**config.mk**
```make
export PLATFORM = asap7
export DESIGN_NAME = ddc_nch_iq_collector
export DESIGN_NICKNAME = d
export VERILOG_FILES = /design/src/rtl/ddc_nch_iq_collector.sv
export SDC_FILE = /design/constraint.sdc
export NUM_CORES = 2
export LEC_CHECK = 0
export ABC_AREA = 1
export BUFFER_PORTS_ARGS = -buffer_cell BUFx2_ASAP7_75t_R
export CORE_ASPECT_RATIO = 0.75
export CORE_UTILIZATION = 55
export CORNER = TC
export CTS_CLUSTER_SIZE = 12
export DETAILED_ROUTE_END_ITERATION = 6
export PLACE_DENSITY = 0.77
export REMOVE_ABC_BUFFERS = 1
export SLEW_MARGIN = 20
export SYNTH_ARGS = -nofsm -noshare
export SYNTH_HDL_FRONTEND = slang
export SYNTH_SLANG_ARGS = --single-unit
export TNS_END_PERCENT = 1
```
**constraint.sdc**
```tcl
# times in ps, capacitances in fF
create_clock -name CLK -period 465 [get_ports CLK]
set_input_delay 23.25 -clock CLK [delete_from_list [all_inputs] [get_ports CLK]]
set_output_delay 23.25 -clock CLK [all_outputs]
set_load 0.5 [all_outputs]
```
**src/rtl/ddc_nch_iq_collector.sv**
```systemverilog
// N-channel I/Q collector: pairs per-channel I/Q strobes, buffers pairs in per-channel FIFOs and
// merges them round-robin into one channel-tagged ready/valid stream.
module ddc_nch_iq_collector #(
  parameter int unsigned NUM_CH       = 4,
  parameter int unsigned OUTPUT_WIDTH = 24,
  parameter int unsigned FIFO_DEPTH   = 4,
  parameter int unsigned CH_W         = (NUM_CH > 1) ? $clog2(NUM_CH) : 1
) (
  input  logic                           CLK,
  input  logic                           RST,
  input  logic [NUM_CH-1:0]              Ch_Enable,
  input  logic [NUM_CH*OUTPUT_WIDTH-1:0] Data_In_I,
  input  logic [NUM_CH-1:0]              Data_In_I_Valid,
  input  logic [NUM_CH*OUTPUT_WIDTH-1:0] Data_In_Q,
  input  logic [NUM_CH-1:0]              Data_In_Q_Valid,
  output logic [OUTPUT_WIDTH-1:0]        Data_Out_I,
  output logic [OUTPUT_WIDTH-1:0]        Data_Out_Q,
  output logic [CH_W-1:0]                Data_Out_Ch,
  output logic                           Data_Out_Valid,
  input  logic                           Data_Out_Ready,
  output logic [NUM_CH-1:0]              Overflow,
  output logic [NUM_CH-1:0]              Pair_Err,
  input  logic                           Flag_Clr
);

  localparam int unsigned AW = $clog2(FIFO_DEPTH);
  localparam int unsigned CW = AW + 1;
  localparam int unsigned PW = 2 * OUTPUT_WIDTH;
  localparam logic [CW-1:0] CntFull = CW'(FIFO_DEPTH);

  // Pairing holding registers
  logic [OUTPUT_WIDTH-1:0] ih_q [NUM_CH];
  logic [OUTPUT_WIDTH-1:0] ih_d [NUM_CH];
  logic [OUTPUT_WIDTH-1:0] qh_q [NUM_CH];
  logic [OUTPUT_WIDTH-1:0] qh_d [NUM_CH];
  logic [NUM_CH-1:0]       ihv_q, ihv_d, qhv_q, qhv_d;

  // FIFO storage and pointers
  logic [PW-1:0] mem_q [NUM_CH][FIFO_DEPTH];
  logic [AW-1:0] wr_q  [NUM_CH];
  logic [AW-1:0] wr_d  [NUM_CH];
  logic [AW-1:0] rd_q  [NUM_CH];
  logic [AW-1:0] rd_d  [NUM_CH];
  logic [CW-1:0] cnt_q [NUM_CH];
  logic [CW-1:0] cnt_d [NUM_CH];
  logic [PW-1:0] wdata [NUM_CH];
  logic [NUM_CH-1:0] we, pop;

  logic [NUM_CH-1:0] ovf_q, ovf_d, perr_q, perr_d;

  // Arbiter and output register
  logic [CH_W-1:0]         ptr_q, gidx, cand;
  logic                    gnt, loadable;
  logic [OUTPUT_WIDTH-1:0] out_i_q, out_q_q;
  logic [CH_W-1:0]         out_ch_q;
  logic                    out_v_q;

  always_comb begin
    loadable = !out_v_q || Data_Out_Ready;
    gnt      = 1'b0;
    gidx     = ptr_q;
    cand     = ptr_q;
    pop      = '0;
    for (int j = 1; j <= int'(NUM_CH); j++) begin
      cand = CH_W'((int'(ptr_q) + j) % int'(NUM_CH));
      if (!gnt && Ch_Enable[cand] && (cnt_q[cand] != '0)) begin
        gnt  = 1'b1;
        gidx = cand;
      end
    end
    if (loadable && gnt) pop[gidx] = 1'b1;
  end

  always_comb begin
    ovf_d  = ovf_q & ~{NUM_CH{Flag_Clr}};
    perr_d = perr_q & ~{NUM_CH{Flag_Clr}};
    ihv_d  = ihv_q;
    qhv_d  = qhv_q;
    we     = '0;
    for (int k = 0; k < int'(NUM_CH); k++) begin
      logic                    i_stb, q_stb, push;
      logic [OUTPUT_WIDTH-1:0] i_in, q_in;
      i_stb    = Data_In_I_Valid[k];
      q_stb    = Data_In_Q_Valid[k];
      i_in     = Data_In_I[k*OUTPUT_WIDTH +: OUTPUT_WIDTH];
      q_in     = Data_In_Q[k*OUTPUT_WIDTH +: OUTPUT_WIDTH];
      ih_d[k]  = ih_q[k];
      qh_d[k]  = qh_q[k];
      wr_d[k]  = wr_q[k];
      rd_d[k]  = rd_q[k];
      cnt_d[k] = cnt_q[k];
      wdata[k] = {(i_stb ? i_in : ih_q[k]), (q_stb ? q_in : qh_q[k])};
      push     = (ihv_q[k] || i_stb) && (qhv_q[k] || q_stb);
      if (!Ch_Enable[k]) begin
        ihv_d[k] = 1'b0;
        qhv_d[k] = 1'b0;
        wr_d[k]  = '0;
        rd_d[k]  = '0;
        cnt_d[k] = '0;
      end else begin
        if (push) begin
          ihv_d[k] = 1'b0;
          qhv_d[k] = 1'b0;
        end else begin
          // A repeated strobe without its partner replaces the held sample
          if (i_stb) begin
            ih_d[k]  = i_in;
            ihv_d[k] = 1'b1;
            if (ihv_q[k]) perr_d[k] = 1'b1;
          end
          if (q_stb) begin
            qh_d[k]  = q_in;
            qhv_d[k] = 1'b1;
            if (qhv_q[k]) perr_d[k] = 1'b1;
          end
        end
        if (push) begin
          if ((cnt_q[k] == CntFull) && !pop[k]) begin
            ovf_d[k] = 1'b1;
          end else begin
            we[k]   = 1'b1;
            wr_d[k] = wr_q[k] + 1'b1;
          end
        end
        if (pop[k]) rd_d[k] = rd_q[k] + 1'b1;
        cnt_d[k] = cnt_q[k] + CW'(we[k]) - CW'(pop[k]);
      end
    end
  end

  always_ff @(posedge CLK) begin
    if (RST) begin
      ihv_q  <= '0;
      qhv_q  <= '0;
      ovf_q  <= '0;
      perr_q <= '0;
      for (int k = 0; k < int'(NUM_CH); k++) begin
        ih_q[k]  <= '0;
        qh_q[k]  <= '0;
        wr_q[k]  <= '0;
        rd_q[k]  <= '0;
        cnt_q[k] <= '0;
      end
    end else begin
      ihv_q  <= ihv_d;
      qhv_q  <= qhv_d;
      ovf_q  <= ovf_d;
      perr_q <= perr_d;
      for (int k = 0; k < int'(NUM_CH); k++) begin
        ih_q[k]  <= ih_d[k];
        qh_q[k]  <= qh_d[k];
        wr_q[k]  <= wr_d[k];
        rd_q[k]  <= rd_d[k];
        cnt_q[k] <= cnt_d[k];
      end
    end
  end

  always_ff @(posedge CLK) begin
    for (int k = 0; k < int'(NUM_CH); k++) begin
      if (we[k]) mem_q[k][wr_q[k]] <= wdata[k];
    end
  end

  always_ff @(posedge CLK) begin
    if (RST) begin
      out_v_q  <= 1'b0;
      out_i_q  <= '0;
      out_q_q  <= '0;
      out_ch_q <= '0;
      ptr_q    <= CH_W'(NUM_CH - 1);
    end else if (loadable) begin
      if (gnt) begin
        {out_i_q, out_q_q} <= mem_q[gidx][rd_q[gidx]];
        out_ch_q <= gidx;
        out_v_q  <= 1'b1;
        ptr_q    <= gidx;
      end else begin
        out_v_q <= 1'b0;
      end
    end
  end

  assign Data_Out_I     = out_i_q;
  assign Data_Out_Q     = out_q_q;
  assign Data_Out_Ch    = out_ch_q;
  assign Data_Out_Valid = out_v_q;
  assign Overflow       = ovf_q;
  assign Pair_Err       = perr_q;

endmodule

```
**asap7_excerpts/config.mk**
```make
# Some lines of asap7/config.mk
# The design's config.mk overrides what is set with ?=.
export DONT_USE_CELLS          = *x1p*_ASAP7* *xp*_ASAP7*
export DONT_USE_CELLS          += SDF* ICG*
export IO_PLACER_H             ?= M4
export IO_PLACER_V             ?= M5
export MIN_ROUTING_LAYER       ?= M2
export MIN_CLK_ROUTING_LAYER   ?= M4
export MAX_ROUTING_LAYER       ?= M7
```
**asap7_excerpts/tech.lef**
```lef
# Some lines of asap7/lef/asap7_tech_1x_201209.lef
LAYER M1
  TYPE ROUTING ;
  DIRECTION VERTICAL ;
  PITCH 0.036 ;
  WIDTH 0.018 ;
END M1
LAYER M2
  TYPE ROUTING ;
  DIRECTION HORIZONTAL ;
  WIDTH 0.018 ;
  PITCH 0.045 0.036 ;
END M2
LAYER M3
  TYPE ROUTING ;
  DIRECTION VERTICAL ;
  PITCH 0.036 ;
  WIDTH 0.018 ;
END M3
LAYER M4
  TYPE ROUTING ;
  DIRECTION HORIZONTAL ;
  PITCH 0.048 ;
  WIDTH 0.024 ;
END M4
LAYER M5
  TYPE ROUTING ;
  DIRECTION VERTICAL ;
  PITCH 0.048 ;
  WIDTH 0.024 ;
END M5
LAYER M6
  TYPE ROUTING ;
  DIRECTION HORIZONTAL ;
  PITCH 0.064 ;
  WIDTH 0.032 ;
END M6
LAYER M7
  TYPE ROUTING ;
  DIRECTION VERTICAL ;
  PITCH 0.064 ;
  WIDTH 0.032 ;
  TYPE ROUTING ;
  DIRECTION VERTICAL ;
END M7
# Some lines of asap7/lef/asap7sc7p5t_28_R_1x_220121a.lef
SITE asap7sc7p5t
  CLASS CORE ;
  SIZE 0.054 BY 0.270 ;
END asap7sc7p5t
```
**asap7_excerpts/setRC.tcl**
```tcl
# Some lines of asap7/setRC.tcl
# Resistance in kohm and capacitance in fF, per um of wire. Final timing uses extracted values instead.
set_layer_rc -layer M2 -resistance 4.62311E-02 -capacitance 1.84542E-01
set_layer_rc -layer M3 -resistance 3.63251E-02 -capacitance 1.53955E-01
set_layer_rc -layer M4 -resistance 2.03083E-02 -capacitance 1.89434E-01
set_layer_rc -layer M5 -resistance 1.93005E-02 -capacitance 1.71593E-01
set_layer_rc -layer M6 -resistance 1.18619E-02 -capacitance 1.76146E-01
set_layer_rc -layer M7 -resistance 1.25311E-02 -capacitance 1.47030E-01
set_wire_rc -signal -resistance 3.23151E-02 -capacitance 1.73323E-01
set_wire_rc -clock -resistance 5.13971E-02 -capacitance 1.44549E-01
```
**asap7_excerpts/cells.lib**
```liberty
/* Excerpt of the cell library that the flow read, with its values unchanged. Cells: for some kinds
   of gate, the type with the most instances after synthesis. Some cells of the worst setup path
   after synthesis are included. Some of that path's arcs have their delay table, in full. Of an
   arc's conditions, only those that set its delay on the path are kept. All files have the units
   and conditions of the first. Everything else is left out. */
/* asap7/lib/NLDM/asap7sc7p5t_AO_RVT_TT_nldm_211120.lib.gz */
library (asap7sc7p5t_AO_RVT_TT_nldm_211120) {
  delay_model : table_lookup;
  capacitive_load_unit (1,ff);
  leakage_power_unit : "1pW";
  time_unit : "1ps";
  voltage_unit : "1V";
  nom_temperature : 25;
  nom_voltage : 0.7;
  operating_conditions (PVT_0P7V_25C) {
    process : 1;
    temperature : 25;
    voltage : 0.7;
  }
  cell (AOI21x1_ASAP7_75t_R) {
    area : 0.11664;
    leakage_power () {
      value : 126.959;
    }
    pin (Y) {
      direction : output;
      function : "(!A1 * !B) + (!A2 * !B)";
    }
    pin (A1) {
      direction : input;
      capacitance : 1.11252;
    }
    pin (A2) {
      direction : input;
      capacitance : 0.963289;
    }
    pin (B) {
      direction : input;
      capacitance : 1.13437;
    }
  }
}
/* asap7/lib/NLDM/asap7sc7p5t_INVBUF_RVT_TT_nldm_220122.lib.gz */
library (asap7sc7p5t_INVBUF_RVT_TT_nldm_211120) {
  lu_table_template (delay_template_7x7_x1) {
    variable_1 : input_net_transition;
    variable_2 : total_output_net_capacitance;
  }
  cell (BUFx2_ASAP7_75t_R) {
    area : 0.0729;
    pin (Y) {
      direction : output;
      function : "A";
      timing () {
        related_pin : "A";
        timing_sense : positive_unate;
        timing_type : combinational;
        cell_rise (delay_template_7x7_x1) {
          index_1 ("5, 10, 20, 40, 80, 160, 320");
          index_2 ("1.44, 2.88, 5.76, 11.52, 23.04, 46.08, 92.16");
          values ( \
            "17.1391, 20.4947, 26.5415, 38.1179, 60.9729, 106.576, 197.685", \
            "18.9382, 22.2233, 28.3809, 39.8884, 62.7182, 108.327, 199.436", \
            "22.2077, 25.515, 31.5351, 43.0399, 65.9169, 111.526, 202.637", \
            "27.6291, 31.04, 37.1229, 48.6769, 71.4952, 117.088, 208.215", \
            "34.9755, 38.488, 44.615, 56.2311, 79.1033, 124.755, 215.846", \
            "44.65, 48.4698, 54.6971, 66.3408, 89.2373, 135.164, 226.117", \
            "56.8816, 61.3067, 67.9985, 79.7046, 102.412, 148.057, 239.265" \
          );
        }
      }
    }
    pin (A) {
      direction : input;
      capacitance : 0.534279;
    }
  }
  cell (INVx1_ASAP7_75t_R) {
    area : 0.04374;
    leakage_power () {
      value : 51.1588;
    }
    pin (Y) {
      direction : output;
      function : "!A";
    }
    pin (A) {
      direction : input;
      capacitance : 0.619928;
    }
  }
}
/* asap7/lib/NLDM/asap7sc7p5t_SEQ_RVT_TT_nldm_220123.lib */
library (asap7sc7p5t_SEQ_RVT_TT_nldm_220123) {
  cell (DFFHQNx1_ASAP7_75t_R) {
    area : 0.2916;
    leakage_power () {
      value : 229.737;
    }
    pin (QN) {
      direction : output;
      function : "IQN";
    }
    pin (CLK) {
      direction : input;
      capacitance : 0.474736;
    }
    pin (D) {
      direction : input;
      capacitance : 0.558822;
    }
    ff (IQN,IQNN) {
      clocked_on : "CLK";
      next_state : "!D";
    }
  }
}
/* asap7/lib/NLDM/asap7sc7p5t_SIMPLE_RVT_TT_nldm_211120.lib.gz */
library (asap7sc7p5t_SIMPLE_RVT_TT_nldm_211120) {
  lu_table_template (delay_template_7x7_x1) {
    variable_1 : input_net_transition;
    variable_2 : total_output_net_capacitance;
  }
  cell (NAND2x1_ASAP7_75t_R) {
    area : 0.08748;
    leakage_power () {
      value : 91.2355;
    }
    pin (Y) {
      direction : output;
      function : "(!A) + (!B)";
    }
    pin (A) {
      direction : input;
      capacitance : 0.990183;
    }
    pin (B) {
      direction : input;
      capacitance : 0.990331;
    }
  }
  cell (NOR3x1_ASAP7_75t_R) {
    area : 0.16038;
    pin (Y) {
      direction : output;
      function : "(!A * !B * !C)";
      timing () {
        related_pin : "C";
        timing_sense : negative_unate;
        timing_type : combinational;
        cell_rise (delay_template_7x7_x1) {
          index_1 ("5, 10, 20, 40, 80, 160, 320");
          index_2 ("0.72, 1.44, 2.88, 5.76, 11.52, 23.04, 46.08");
          values ( \
            "12.0321, 14.9202, 20.6412, 31.9826, 54.6445, 99.9219, 190.471", \
            "13.4877, 16.3987, 22.1315, 33.496, 56.1816, 101.453, 191.986", \
            "15.7965, 18.8082, 24.5645, 35.9626, 58.6517, 103.944, 194.475", \
            "18.843, 22.2497, 28.55, 40.202, 62.868, 108.166, 198.748", \
            "22.5935, 26.7052, 34.0624, 47.1156, 70.664, 116.181, 206.668", \
            "26.2197, 31.7425, 41.047, 56.7004, 83.5172, 131.497, 222.119", \
            "27.927, 35.6728, 48.6768, 69.0319, 101.833, 156.705, 252.685" \
          );
        }
      }
    }
    pin (A) {
      direction : input;
      capacitance : 1.31584;
    }
    pin (B) {
      direction : input;
      capacitance : 1.27821;
    }
    pin (C) {
      direction : input;
      capacitance : 1.2352;
    }
  }
  cell (XOR2x2_ASAP7_75t_R) {
    area : 0.16038;
    pin (Y) {
      direction : output;
      function : "(A * !B) + (!A * B)";
      timing () {
        related_pin : "B";
        timing_sense : positive_unate;
        timing_type : combinational;
        when : "!A";
        cell_fall (delay_template_7x7_x1) {
          index_1 ("5, 10, 20, 40, 80, 160, 320");
          index_2 ("1.44, 2.88, 5.76, 11.52, 23.04, 46.08, 92.16");
          values ( \
            "26.3163, 29.9413, 35.8471, 46.0976, 65.2589, 102.847, 177.77", \
            "27.651, 31.2675, 37.1848, 47.4353, 66.589, 104.188, 179.11", \
            "30.3008, 33.9203, 39.8273, 50.0869, 69.2423, 106.842, 181.77", \
            "35.2004, 38.8317, 44.7506, 55.0237, 74.188, 111.751, 186.679", \
            "42.8682, 46.6986, 52.813, 63.2617, 82.516, 120.114, 195.041", \
            "54.2925, 58.3857, 64.789, 75.5366, 94.9384, 132.657, 207.524", \
            "70.1534, 74.7262, 81.6988, 92.8974, 112.552, 150.291, 225.404" \
          );
        }
      }
    }
    pin (A) {
      direction : input;
      capacitance : 0.920837;
    }
    pin (B) {
      direction : input;
      capacitance : 0.972031;
    }
  }
}
```
Cells and area after synthesis, for the excerpt's cell types --
Instances and area:
- NAND2x1 | number 1282, area 112.149 um^2
- DFFHQNx1 | number 1059, area 308.804 um^2
- AOI21x1 | number 792, area 92.379 um^2
- INVx1 | number 599, area 26.200 um^2
- BUFx2 | number 405, area 29.524 um^2
- XOR2x2 | number 11, area 1.764 um^2
- NOR3x1 | number 7, area 1.123 um^2
- other types (24) | number 2253, area 224.517 um^2
- total | number 6408, area 796.462 um^2

Worst setup path after synthesis, arc by arc --
OpenSTA, ideal clock, no wires.
Start of the path: path type flip-flop to flip-flop, launch clock arrival 0.0 ps
Arc by arc:
- DFFHQNx1 | pins CLK->QN, edge in and out rise->fall, input slew 0.0 ps, fanout 3, load capacitance 2.59 fF, arc delay 55.5 ps, arrival at the output 55.5 ps
- INVx1 | pins A->Y, edge in and out fall->rise, input slew 32.9 ps, fanout 3, load capacitance 2.85 fF, arc delay 25.6 ps, arrival at the output 81.1 ps
- BUFx3 | pins A->Y, edge in and out rise->rise, input slew 31.9 ps, fanout 10, load capacitance 11.39 fF, arc delay 37.8 ps, arrival at the output 118.9 ps
- NOR3x1 | pins B->Y, edge in and out rise->fall, input slew 37.4 ps, fanout 1, load capacitance 1.24 fF, arc delay 22.2 ps, arrival at the output 141.1 ps
- NOR3x1 | pins C->Y, edge in and out fall->rise, input slew 25.9 ps, fanout 1, load capacitance 0.96 fF, arc delay 17.8 ps, arrival at the output 158.9 ps
- NOR2x1 | pins A->Y, edge in and out rise->fall, input slew 19.2 ps, fanout 2, load capacitance 3.00 fF, arc delay 21.4 ps, arrival at the output 180.3 ps
- NAND2x2 | pins B->Y, edge in and out fall->rise, input slew 26.8 ps, fanout 4, load capacitance 4.33 fF, arc delay 22.1 ps, arrival at the output 202.4 ps
- OAI21x1 | pins A2->Y, edge in and out rise->fall, input slew 28.7 ps, fanout 2, load capacitance 1.84 fF, arc delay 16.3 ps, arrival at the output 218.7 ps
- XOR2x2 | pins A->Y, edge in and out fall->rise, input slew 19.5 ps, fanout 10, load capacitance 11.60 fF, arc delay 59.3 ps, arrival at the output 278.0 ps
- BUFx2 | pins A->Y, edge in and out rise->rise, input slew 55.8 ps, fanout 10, load capacitance 5.76 fF, arc delay 40.1 ps, arrival at the output 318.0 ps
- BUFx2 | pins A->Y, edge in and out rise->rise, input slew 29.9 ps, fanout 10, load capacitance 10.33 fF, arc delay 43.4 ps, arrival at the output 361.5 ps
- AND3x1 | pins A->Y, edge in and out rise->rise, input slew 48.8 ps, fanout 1, load capacitance 2.00 fF, arc delay 38.7 ps, arrival at the output 400.2 ps
- FAx1 | pins B->CON, edge in and out rise->fall, input slew 24.3 ps, fanout 1, load capacitance 0.96 fF, arc delay 23.2 ps, arrival at the output 423.4 ps
- XOR2x2 | pins B->Y, edge in and out fall->fall, input slew 28.3 ps, fanout 1, load capacitance 0.92 fF, arc delay 31.0 ps, arrival at the output 454.4 ps
- XOR2x2 | pins A->Y, edge in and out fall->rise, input slew 10.9 ps, fanout 1, load capacitance 0.53 fF, arc delay 31.7 ps, arrival at the output 486.1 ps
- AND2x2 | pins B->Y, edge in and out rise->rise, input slew 9.1 ps, fanout 1, load capacitance 0.56 fF, arc delay 18.5 ps, arrival at the output 504.7 ps
At the end point: data arrival time 504.7 ps, required time 447.1 ps, slack -57.6 ps

==> results.txt <==
----------------------------------------------------
[Status]
  Result of the run ... finished with violations
  Violations in the final reports ... negative setup slack

[STA]
  Worst relative slew slack ... 19.8%
  Max Fclk ... 1.97 GHz
  Pins over their slew limit ... 0
  RSZ-0062 raised after global routing ... true
  Post-Route Skew ... 13.1 ps
  Fin crit share ... 109%
  Setup_tns ... -13996 ps
  Final setup violation count ... 713
  Slew at the pin closest to its max-slew limit ... 257 ps
  Hold Vio Cnt, Final ... 0
  Post-route worst setup slack ... -41.5 ps
  Time the worst path needs with I/O delays and setup ... 507 ps

[Place]
  Setup WS pre-CTS ... -40.8 ps
  Gp weighted congestion ... 0.606
  Total placed cells including tap cells ... 6924
  Count of input and output buffers ... 266
  Placed wire-length estimate after detailed placement ... 14800 um

[Power]
  Combinational group share of total power ... 42.3%
  Leak ... 936 nW
  Pwr dens ... 12700 nW/um2
  Sw Ratio ... 36.9%
  Net Sw Power ... 4.42 mW
  Worst IR Drop VDD ... 0.00947 V
  Sequential group share of total power ... 31.2%
  Internal power consumption ... 7.54 mW
  Portion of total power attributed to the clock network ... 26.5%

[Clocking]
  CTS HTree Levels ... 3
  Master cell of the clock root buffer ... BUFx16f_ASAP7_75t_R
  Source-to-sink clock delay at the later pin of the worst-skew pair ... 102 ps
  Clock Sinks ... 1059
  Longest Clk Path Bufs ... 3
  CTS tree ... done
  Clock transition time at the flip-flop clock pins of the worst setup and hold paths ... 12 ps
  Inserted Clock Buffers ... 98

[Logic synthesis]
  Xor and xnor area share after synthesis ... 0.262%
  Adder-cell share of the synthesized area ... 0.0513%
  Cell area after synthesis ... 796 um2
  Yosys reg bits ... 1059
  Simple-gate portion of the synthesized area ... 21.9%
  Register area share after synthesis ... 38.8%
  Syn avg cell area ... 0.124 um2
  YS warnings ... 1
  Instance count of the mapped netlist ... 6408
  Number of distinct library cells after synthesis ... 31
  Combinational family with the most area after synthesis ... compound AO/OA/AOI/OAI gates
  Compound-cell area share of the yosys netlist ... 30.9%

[Finish]
  Layout area overhead ... 18.1%
  Final core utilization ... 65.6%
  Seq. cell area ... 309 um2
  N_diodes ... 0
  Footprint of the multi-input gates ... 426 um2
  Final-stage net count ... 7470
  Ratio of cells with drive above 1 in the final layout ... 24.5%
  Filler Cell Count ... 6908
  Final Instance Count excl. Fillers ... 7569

[Flow run]
  Max Cap Violations ... 0

[Critical path]
  Crit Path Max Fanout ... 20
  Data arrival at the endpoint of the critical path ... 592 ps
  Critical path buffer and inverter count ... 5
  Family of cells with the greatest summed delay on the critical path ... simple AND/OR/NAND/NOR gates
  Critical Path End Type ... flip-flop
  Timing startpoint of the critical path ... ptr_q[0]$_SDFFE_PP1P_
  Critical path data required time ... 550 ps
  Critical Path, Cell by Cell ... BUFx3 > BUFx4f > NOR2x1 > OAI21x1 > NOR3x1 > NOR2x1 > NAND2x2 > OAI21x1 > XOR2x2 > BUFx3 > OAI21x1 > AND2x4 > NAND3x1 > BUFx10 > BUFx12f > NAND2x2 > OAI21x1
  CP max stage cell ... DFFHQNx1_ASAP7_75t_R
  CP Launch Type ... flip-flop
  Worst reg2reg path startpoint ... ptr_q[0]$_SDFFE_PP1P_
  Crit path top cell by count ... OAI21x1_ASAP7_75t_R
  Maximum cell stage delay along the critical path ... 65 ps
  Class of the most critical setup path ... flip-flop to flip-flop

[GRT]
  GRT Overall Usage ... 15.8%
  Wire length of the first global-routing pass ... 31600 um
  Overall overflow remaining after global route ... 0
  Largest net degree at the start of global routing ... 97
  Via count of the first global-routing pass ... 54100

[Die]
  Effective utilization at floorplan ... 55.5%
  IO Pins ... 267
  Area of the placeable core ... 1430 um2
  X dimension of the die ... 45.9 um
  Die area ... 1610 um2
  Placement row count ... 121
  Die extent in y ... 35.0 um

[Worst hold path]
  Hold path startpoint ... Data_In_I[67]
  Classification of the worst-slack hold path ... primary input to flip-flop

[Route]
  Routed length on M4 ... 3440 um
  Pre-antenna DRT Iters ... 5
  WL final ... 21800 um
  DRC violations left ... 0
  Vias per std cell ... 8.05
  M2 WL ... 7520 um
  Count of antenna-violating nets left after detailed routing ... 0
  Detailed router's first-iteration violation count ... 992
  M3 layer wire length in the routed design ... 10400 um
  Routed wire per std cell ... 2.88 um
  Detailed-route via count ... 60900

----------------------------------------------------
==> per-stage QoR <==
step	total power [mW]	instance area, um2	hold WS [ps]
after floorplan	7.08	758	25.8
after global placement	8.49	839	51.6
after detailed placement	8.53	839	52.2
after CTS	11.8	930	0.127
after global routing	12.2	941	6.42
final	12.0	941	10.8
==> final cells by class <==
type	instances	share of cell area, %
well taps	303	0.939
clock buffers	100	4.54
flip-flops and latches	1059	32.8
multi-input cells	4254	45.3
inverters	604	2.84
repair buffers	1243	13.4
clock inverters	6	0.158
==> repair_timing <==
action / in CTS / in global routing
setup buffers: 20 / 30
resized for setup: 155 / 128
cloned: 4 / 6
hold buffers: 481 / 1
endpoints found under the setup margin: 760 / 801
endpoints found under the hold margin: 983 / 2
pin swaps: 25 / 66
==> sequential cells by signal, indices dropped and copies added, names as in the netlist, named ones only <==
register	cells
qhv_q	4
Data_Out_Ch	2
Data_Out_Valid	1
Data_Out_I	24
wr_q	8
Overflow	4
ihv_q	4
mem_q	768
qh_q	96
ptr_q	2
rd_q	8
ih_q	96
Pair_Err	4
Data_Out_Q	24
cnt_q	12
==> cells in the mapped netlist <==
master | instances | share of area (%)
OAI22x1_ASAP7_75t_R | 2 | 0.037
BUFx3_ASAP7_75t_R | 57 | 0.63
AO22x1_ASAP7_75t_R | 4 | 0.066
BUFx5_ASAP7_75t_R | 8 | 0.12
NAND2x2_ASAP7_75t_R | 15 | 0.27
NAND2x1_ASAP7_75t_R | 1282 | 14
AOI21x1_ASAP7_75t_R | 792 | 12
AND2x2_ASAP7_75t_R | 20 | 0.22
OA21x2_ASAP7_75t_R | 311 | 4.0
AND4x1_ASAP7_75t_R | 2 | 0.026
BUFx4f_ASAP7_75t_R | 8 | 0.12
BUFx4_ASAP7_75t_R | 6 | 0.077
NOR2x2_ASAP7_75t_R | 4 | 0.073
INVx1_ASAP7_75t_R | 599 | 3.3
NOR2x1_ASAP7_75t_R | 443 | 4.9
XNOR2x2_ASAP7_75t_R | 2 | 0.040
OAI21x1_ASAP7_75t_R | 374 | 5.5
AOI211x1_ASAP7_75t_R | 92 | 2.0
NAND3x1_ASAP7_75t_R | 14 | 0.28
AO32x1_ASAP7_75t_R | 5 | 0.073
FAx1_ASAP7_75t_R | 2 | 0.051
BUFx2_ASAP7_75t_R | 405 | 3.7
DFFHQNx1_ASAP7_75t_R | 1059 | 39
BUFx6f_ASAP7_75t_R | 7 | 0.13
INVx2_ASAP7_75t_R | 5 | 0.037
OA211x2_ASAP7_75t_R | 5 | 0.073
AND3x1_ASAP7_75t_R | 75 | 0.82
OR3x1_ASAP7_75t_R | 99 | 1.1
XOR2x2_ASAP7_75t_R | 11 | 0.22
AO21x1_ASAP7_75t_R | 693 | 7.6
NOR3x1_ASAP7_75t_R | 7 | 0.14
==> logic make-up (layout without fill, tap and decap cells) <==
family / count (synthesis) / after routing
compound gates: 2278 / 2278
simple gates: 1961 / 1961
buf+inv: 1095 / 1953
flops: 1059 / 1059
xor+xnor: 13 / 13
fa+ha+maj: 2 / 2
==> path summary, 6_finish.rpt <==
| check | slack [ps] | endpoint | cells after the start |
|---|---|---|---|
| min reg2reg | 52 | ih_q[0][19]$_SDFFE_PP0P_ | 1 |
| max | -42 | mem_q[3][44]$_DFFE_PP_ | 17 |
| max reg2reg | -42 | mem_q[3][44]$_DFFE_PP_ | 17 |
| min | 11 | mem_q[2][187]$_DFFE_PP_ | 6 |
==> tightest hold or removal path, cell delays in order <==
cell,delay [ps]
BUFx2_ASAP7_75t_R,15
BUFx2_ASAP7_75t_R,17
BUFx2_ASAP7_75t_R,17
NAND2x1_ASAP7_75t_R,10
OA21x2_ASAP7_75t_R,27
OAI21x1_ASAP7_75t_R,11
==> placed cells by master, fill, tap and decap left out, types with 99 or more instances in the layout <==
cell / count
OA21x2_ASAP7_75t_R: 311
NOR2x1_ASAP7_75t_R: 435
OR3x1_ASAP7_75t_R: 99
INVx1_ASAP7_75t_R: 589
AO21x1_ASAP7_75t_R: 693
DFFHQNx1_ASAP7_75t_R: 1059
BUFx2_ASAP7_75t_R: 747
BUFx6f_ASAP7_75t_R: 152
OAI21x1_ASAP7_75t_R: 374
BUFx3_ASAP7_75t_R: 219
AOI21x1_ASAP7_75t_R: 792
NAND2x1_ASAP7_75t_R: 1245
==> power groups by stage <==
stage	Clock (mW)	Sequential, mW	Combinational, mW
CTS	3.16	3.73	4.93
floorplan	0	3.73	3.35
global route	3.25	3.75	5.25
detailed placement	0	3.80	4.73
global placement	0	3.79	4.70
finish	3.17	3.73	5.06
==> per-layer routing <==
metal  track usage [%]  part of all wire, %  vias to the layer above
M1                   -                    -                    22400
M2                38.7                   34                    33200
M3                31.8                   47                     4815
M4                4.44                   16                      477
M5                2.29                  2.3                       11
M6                   0                 0.10                        0
M7                   0                    0                        -
(Power assumes the default switching activity.)
